--- src/rtl/dcache_req_frontend.sv ---
// dcache_req_frontend
//   Request front end for the DRAM cache controller. Arbitrates processor AR/AW
//   address requests round-robin, stamps each with a rolling transaction ID and
//   queues {is_write, addr, tid} in a first-word-fall-through FIFO for the
//   tag-compare stage.
//
//   Optional feature macro: DCACHE_FE_RD_FORWARD_EN
//     defined   - accepted reads are also forwarded to the memory controller as
//                 a speculative fetch (arvalid_o/arready_i handshake).
//     undefined - forward port tied 0, arready_i ignored.
//
// Ports
//   clk, rst_n                      clock, async active-low reset
//   ar*_i / arvalid_i / arready_o   processor read request
//   aw*_i / awvalid_i / awready_o   processor write request
//   ar*_o / arvalid_o / arready_i   forwarded read to memory controller
//   data_o                          FIFO head {is_write, addr, tid}, 0 when empty
//   rden_i                          pop
//   empty_o aempty_o afull_o        FIFO status (registered-state decodes)
//   count_o                         occupancy
//   err_o                           sticky: [0] pop while empty, [1] overflow
module dcache_req_frontend #(
  parameter int ADDR_WIDTH   = 64,
  parameter int ID_WIDTH     = 8,
  parameter int TID_WIDTH    = 16,
  parameter int FIFO_DEPTH   = 16,
  parameter int AFULL_LEVEL  = FIFO_DEPTH - 2,
  parameter int AEMPTY_LEVEL = 1
) (
  input  logic                              clk,
  input  logic                              rst_n,
  input  logic [ID_WIDTH-1:0]               arid_i,
  input  logic [ADDR_WIDTH-1:0]             araddr_i,
  input  logic [7:0]                        arlen_i,
  input  logic                              arvalid_i,
  output logic                              arready_o,
  input  logic [ID_WIDTH-1:0]               awid_i,
  input  logic [ADDR_WIDTH-1:0]             awaddr_i,
  input  logic [7:0]                        awlen_i,
  input  logic                              awvalid_i,
  output logic                              awready_o,
  output logic [ID_WIDTH-1:0]               arid_o,
  output logic [ADDR_WIDTH-1:0]             araddr_o,
  output logic [7:0]                        arlen_o,
  output logic                              arvalid_o,
  input  logic                              arready_i,
  output logic [TID_WIDTH+ADDR_WIDTH:0]     data_o,
  input  logic                              rden_i,
  output logic                              empty_o,
  output logic                              aempty_o,
  output logic                              afull_o,
  output logic [$clog2(FIFO_DEPTH):0]       count_o,
  output logic [1:0]                        err_o
);

  localparam int ENTRY_W = 1 + ADDR_WIDTH + TID_WIDTH;
  localparam int PTR_W   = $clog2(FIFO_DEPTH);
  localparam int CNT_W   = PTR_W + 1;

  typedef struct packed {
    logic                  is_write;
    logic [ADDR_WIDTH-1:0] addr;
    logic [TID_WIDTH-1:0]  tid;
  } entry_t;

  entry_t               mem [FIFO_DEPTH];
  logic [PTR_W-1:0]     wr_ptr, rd_ptr;
  logic [CNT_W-1:0]     count;
  logic [TID_WIDTH-1:0] tid_ctr;
  logic                 rr_pri;
  logic                 space, fwd_ok, rd_elig, wr_elig;
  logic                 ar_gnt, aw_gnt, push, pop;
  entry_t               wr_entry;

  // Write ID and burst lengths are not carried in the queue.
  logic unused_inputs;
  assign unused_inputs = ^{awid_i, awlen_i, arlen_i, arid_i, arready_i};

  // Registered count only: a same-cycle pop never frees a slot for a push.
  assign space   = count < CNT_W'(FIFO_DEPTH);
  assign rd_elig = arvalid_i && space && fwd_ok;
  assign wr_elig = awvalid_i && space;

  // Round-robin only toggles when both sides actually compete.
  always_comb begin
    ar_gnt = 1'b0;
    aw_gnt = 1'b0;
    if (rd_elig && wr_elig) begin
      if (rr_pri) aw_gnt = 1'b1;
      else        ar_gnt = 1'b1;
    end else begin
      ar_gnt = rd_elig;
      aw_gnt = wr_elig;
    end
  end

  assign arready_o = ar_gnt;
  assign awready_o = aw_gnt;
  assign push      = ar_gnt || aw_gnt;
  assign pop       = rden_i && !empty_o;

  always_comb begin
    wr_entry.is_write = aw_gnt;
    wr_entry.addr     = aw_gnt ? awaddr_i : araddr_i;
    wr_entry.tid      = tid_ctr;
  end

  always_ff @(posedge clk)
    if (push) mem[wr_ptr] <= wr_entry;

  always_ff @(posedge clk or negedge rst_n) begin
    if (!rst_n) begin
      wr_ptr  <= '0;
      rd_ptr  <= '0;
      count   <= '0;
      tid_ctr <= '0;
      rr_pri  <= 1'b0;
      err_o   <= '0;
    end else begin
      if (push) begin
        wr_ptr  <= wr_ptr + PTR_W'(1);
        tid_ctr <= tid_ctr + TID_WIDTH'(1);
      end
      if (pop) rd_ptr <= rd_ptr + PTR_W'(1);
      case ({push, pop})
        2'b10:   count <= count + CNT_W'(1);
        2'b01:   count <= count - CNT_W'(1);
        default: ;
      endcase
      if (rd_elig && wr_elig) rr_pri <= ~rr_pri;
      if (rden_i && empty_o) err_o[0] <= 1'b1;
      if (push && count == CNT_W'(FIFO_DEPTH)) err_o[1] <= 1'b1;
    end
  end

  assign empty_o  = count == '0;
  assign aempty_o = count <= CNT_W'(AEMPTY_LEVEL);
  assign afull_o  = count >= CNT_W'(AFULL_LEVEL);
  assign count_o  = count;
  assign data_o   = empty_o ? '0 : ENTRY_W'(mem[rd_ptr]);

`ifdef DCACHE_FE_RD_FORWARD_EN
  // A pending forward blocks new reads unless it drains this same cycle,
  // so the payload register reloads back-to-back with no bubble.
  assign fwd_ok = !arvalid_o || arready_i;

  always_ff @(posedge clk or negedge rst_n) begin
    if (!rst_n) begin
      arvalid_o <= 1'b0;
      arid_o    <= '0;
      araddr_o  <= '0;
      arlen_o   <= '0;
    end else if (ar_gnt) begin
      arvalid_o <= 1'b1;
      arid_o    <= arid_i;
      araddr_o  <= araddr_i;
      arlen_o   <= arlen_i;
    end else if (arready_i) begin
      arvalid_o <= 1'b0;
    end
  end
`else
  assign fwd_ok    = 1'b1;
  assign arvalid_o = 1'b0;
  assign arid_o    = '0;
  assign araddr_o  = '0;
  assign arlen_o   = '0;
`endif

endmodule

--- config.mk ---
export PLATFORM = asap7
export DESIGN_NAME = dcache_req_frontend
export DESIGN_NICKNAME = d
export VERILOG_FILES = /design/src/rtl/dcache_req_frontend.sv
export SDC_FILE = /design/constraint.sdc
export NUM_CORES = 2
export LEC_CHECK = 0
export ABC_AREA = 1
export BUFFER_PORTS_ARGS = -buffer_cell BUFx2_ASAP7_75t_R
export CORE_AREA = 1 1 41.5 41.7
export CORNER = TC
export CTS_BUF_LIST = BUFx16f_ASAP7_75t_R
export CTS_CLUSTER_DIAMETER = 15
export DETAILED_ROUTE_END_ITERATION = 10
export DIE_AREA = 0 0 42.5 42.7
export PLACE_DENSITY = 0.89
export SETUP_SLACK_MARGIN = 2.0
export SLEW_MARGIN = 20
export SYNTH_ARGS = -nofsm -noshare
export SYNTH_HDL_FRONTEND = slang
export SYNTH_SLANG_ARGS = --single-unit
--- constraint.sdc ---
# times in ps, capacitances in fF
create_clock -name clk -period 380 [get_ports clk]
set_clock_uncertainty 5 [all_clocks]
set_input_delay 19 -clock clk [delete_from_list [all_inputs] [get_ports clk]]
set_output_delay 19 -clock clk [all_outputs]
set_load 1 [all_outputs]
==> results.md <==
- Crit. End Element: output pin
- Setup TNS: -4721 ps
- Drt drc: 0
- Avg WL per Cell: 3.188 um
- DRT iter0 DRCs: 1722
- Failing checks: negative setup slack
- Synth warnings: 1
- Syn avg cell area: 0.1319 um^2
- Starting Density: 61.49%
- Post-synthesis compound-gate area fraction: 39.47%
- RSZ-0062 raised after global routing: yes
- Core area: 1638 um^2
- CP startpoint kind: register
- Post-place setup slack: 36.62 ps
- Max H-tree Level: 3
- Synth-to-Final Area Change: 10.33%
- Vias in the first global route: 66.77k
- Sequential share of the synthesized area: 38.69%
- Detailed Place HPWL: 14.86 mm
- 1st-pass router iterations: 4
- Synth cell count leaders: 1969 x OAI21x1, 1542 x NOR2x1, 1365 x AO21x1, 1296 x DFFHQNx1, 610 x BUFx2
- Setup WS post-layout: -53.28 ps
- Yosys top cell area share: 37.52%
- Worst endpoint required time: 356 ps
- Ys async rst share: 2.336%
- Clk slew on worst S/H paths: 17 ps
- Tcrit/Tclk final: 114.0%
- Largest family of logic cells by synthesized area: compound AO/OA/AOI/OAI gates
- Clk sinks: 1327
- Max Slew Vio Count: 0
- Total CTS buffers: 70
- WL final: 26.62 mm
- ANT cells: 0
- Clock Latency Late Sink: 95 ps
- First-pass GRT wire length: 37.99 mm
- Post-DRT Antenna Nets: 0
- Simple-gate share of the synthesized area: 14.08%
- PD cells: 26530 nW/um^2
- Worst path cell trace: BUFx3 -> BUFx12f -> BUFx4f -> BUFx10 -> NOR2x1 -> OAI21x1 -> AOI21x1 -> OAI21x1 -> AOI21x1 -> BUFx3
- LEAKAGE: 0.8992 uW
- TritonCTS clock tree: done
- Yosys top cell by area: DFFHQNx1
- Share of layout cells above drive strength 1: 16.61%
- Max-cap violations: 0
- Buffers on Ports: 224
- Post-Synthesis Cells: 7635
- Site Rows: 150
- Clk buf depth: 3
- Dpl cell area: 1012 um^2
- Adder-cell share of the synthesized area: 0%
- Worst slew margin: 5.184%
- Final Hold Vio Count: 0
- Synthesized cell area: 1007 um^2
- Pin count of the biggest net entering global routing: 149
- Final setup violating endpoints: 176
- Root Buffer: BUFx16f
- Crit path kind: register to output pin
- Design area: 1111 um^2
- Die X-Extent: 42.50 um
- Arr. time, crit path: 409 ps
- Vias/cell: 9.023
- Die area: 1815 um^2
- Outcome: finished, violations left
- Slowest CP cell: DFFASRHQNx1
- Crit path max fanout: 19
- GP Congestion: 0.5766
- Peak Freq: 2.308 GHz
- Cell with the most instances after synthesis: OAI21x1
- Tot GR Track Use: 16.50%
- Xor/xnor share of the synthesized area: 0.3503%
- Gr ovfl total: 0
- Class of the worst hold path: input pin to register
- Die Ht: 42.70 um
- Actual slew at the worst max-slew pin: 303.4 ps
- Yosys reg bits: 1327
- Fin util: 67.84%
- Top cells by area, synth: DFFHQNx1 38%, OAI21x1 23%, NOR2x1 13%
- WHS: 10.04 ps
- Fin nets: 8088
- Post-synth top flop: DFFHQNx1
- Post-synth cell types: 31
- I/O pins: 340
- Maximum vdd ir drop: 15.47 mV
- Via count: 75.36k
- Max incr delay on CP: 64 ps
- Fin crit period: 433.3 ps
-- cell families (layout without fill, tap and decap cells) --
group / after synthesis / after routing
AOI/OAI and AO/OA: 3750 / 3750
and+or+nand+nor: 1612 / 1612
DFF: 1327 / 1327
buffers and inverters: 922 / 1152
xor gates and xnor gates: 22 / 22
other: 2 / 113
-- metal layers --
layer	routed length, um	share of wire (%)	track usage [%]	vias up
M6	24	0.090	0	0
M5	864	3.2	2.862	16
M1	-	-	-	26258
M4	4716	18	4.303	771
M3	13550	51	35.60	7467
M2	7471	28	37.23	40846
M7	0	0	0	-
-- per-stage QoR --
step	cells	power, uW
floorplan	7746	22170
global placement	7816	24100
detailed placement	7816	24350
CTS	8252	28140
global route	8352	30210
finish	8352	29480
-- placed cells by master (no fill, tap or decap), types with 17 or more instances in the layout --
| cell type | n |
|---|---|
| OAI21x1 | 1969 |
| NOR2x1 | 1385 |
| AO21x1 | 1365 |
| DFFHQNx1 | 1296 |
| AOI21x1 | 412 |
| BUFx2 | 387 |
| BUFx3 | 239 |
| NOR2x2 | 158 |
| BUFx6f | 151 |
| BUFx12f | 125 |
| BUFx16f | 98 |
| TIELOx1 | 82 |
| INVx1 | 39 |
| DFFASRHQNx1 | 31 |
| TIEHIx1 | 31 |
| NAND2x1 | 29 |
| INVx2 | 28 |
| BUFx10 | 23 |
| XOR2x2 | 21 |
| AND2x2 | 20 |
| BUFx4f | 17 |
-- what timing repair did --
item                                    CTS  global route
hold buffers                            236             0
pin swaps                                73           250
setup buffers                            22            45
cloned                                   52            57
endpoints found under the hold margin  1053             0
setup endpoints to repair                82            84
resized for setup                       285           342
-- area by class of cell --
type,count,area (um^2)
inverters,48,2.770
well taps,376,10.96
fillers,6478,526.8
tie cells,113,4.943
multi-input cells,5384,552.3
clock buffers,76,24.38
clock inverters,50,3.703
flip-flops and latches,1327,389.7
repair buffers,978,122.6
-- power by group --
part           total, uW  internal, uW  switching [uW]
clock network       2940          1420            1510
logic              16600          6960            9680
registers           9910          8190            1720
-- state kept, by name, summed over array words and instances (netlist names) --
register and count:
mem 1296, tid_ctr 16, count_o 5, rd_ptr 4, wr_ptr 4, err_o 1
rr_pri 1
-- path summary, 6_finish.rpt --
check                             start          end  slack (ps)  cells after the start
min reg2reg                 mem[11][25]  mem[11][25]          59                      2
min in group asynchronous         rst_n     err_o[0]          11                      6
max                           rd_ptr[0]   data_o[61]         -53                     10
max reg2reg                  count_o[4]  mem[15][39]         -37                      6
min                        araddr_i[59]   mem[8][75]          10                      5
max in group asynchronous         rst_n  tid_ctr[13]         296                      6
-- critical path, delay by kind of cell, from the launching register on --
| family | cells | cell delay [ps] |
|---|---|---|
| flip-flops | 1 | 64 |
| buffers and inverters | 5 | 132 |
| AND/OR/NAND/NOR | 1 | 21 |
| AO/OA/AOI/OAI | 4 | 74 |
(Power assumes the default switching activity.)
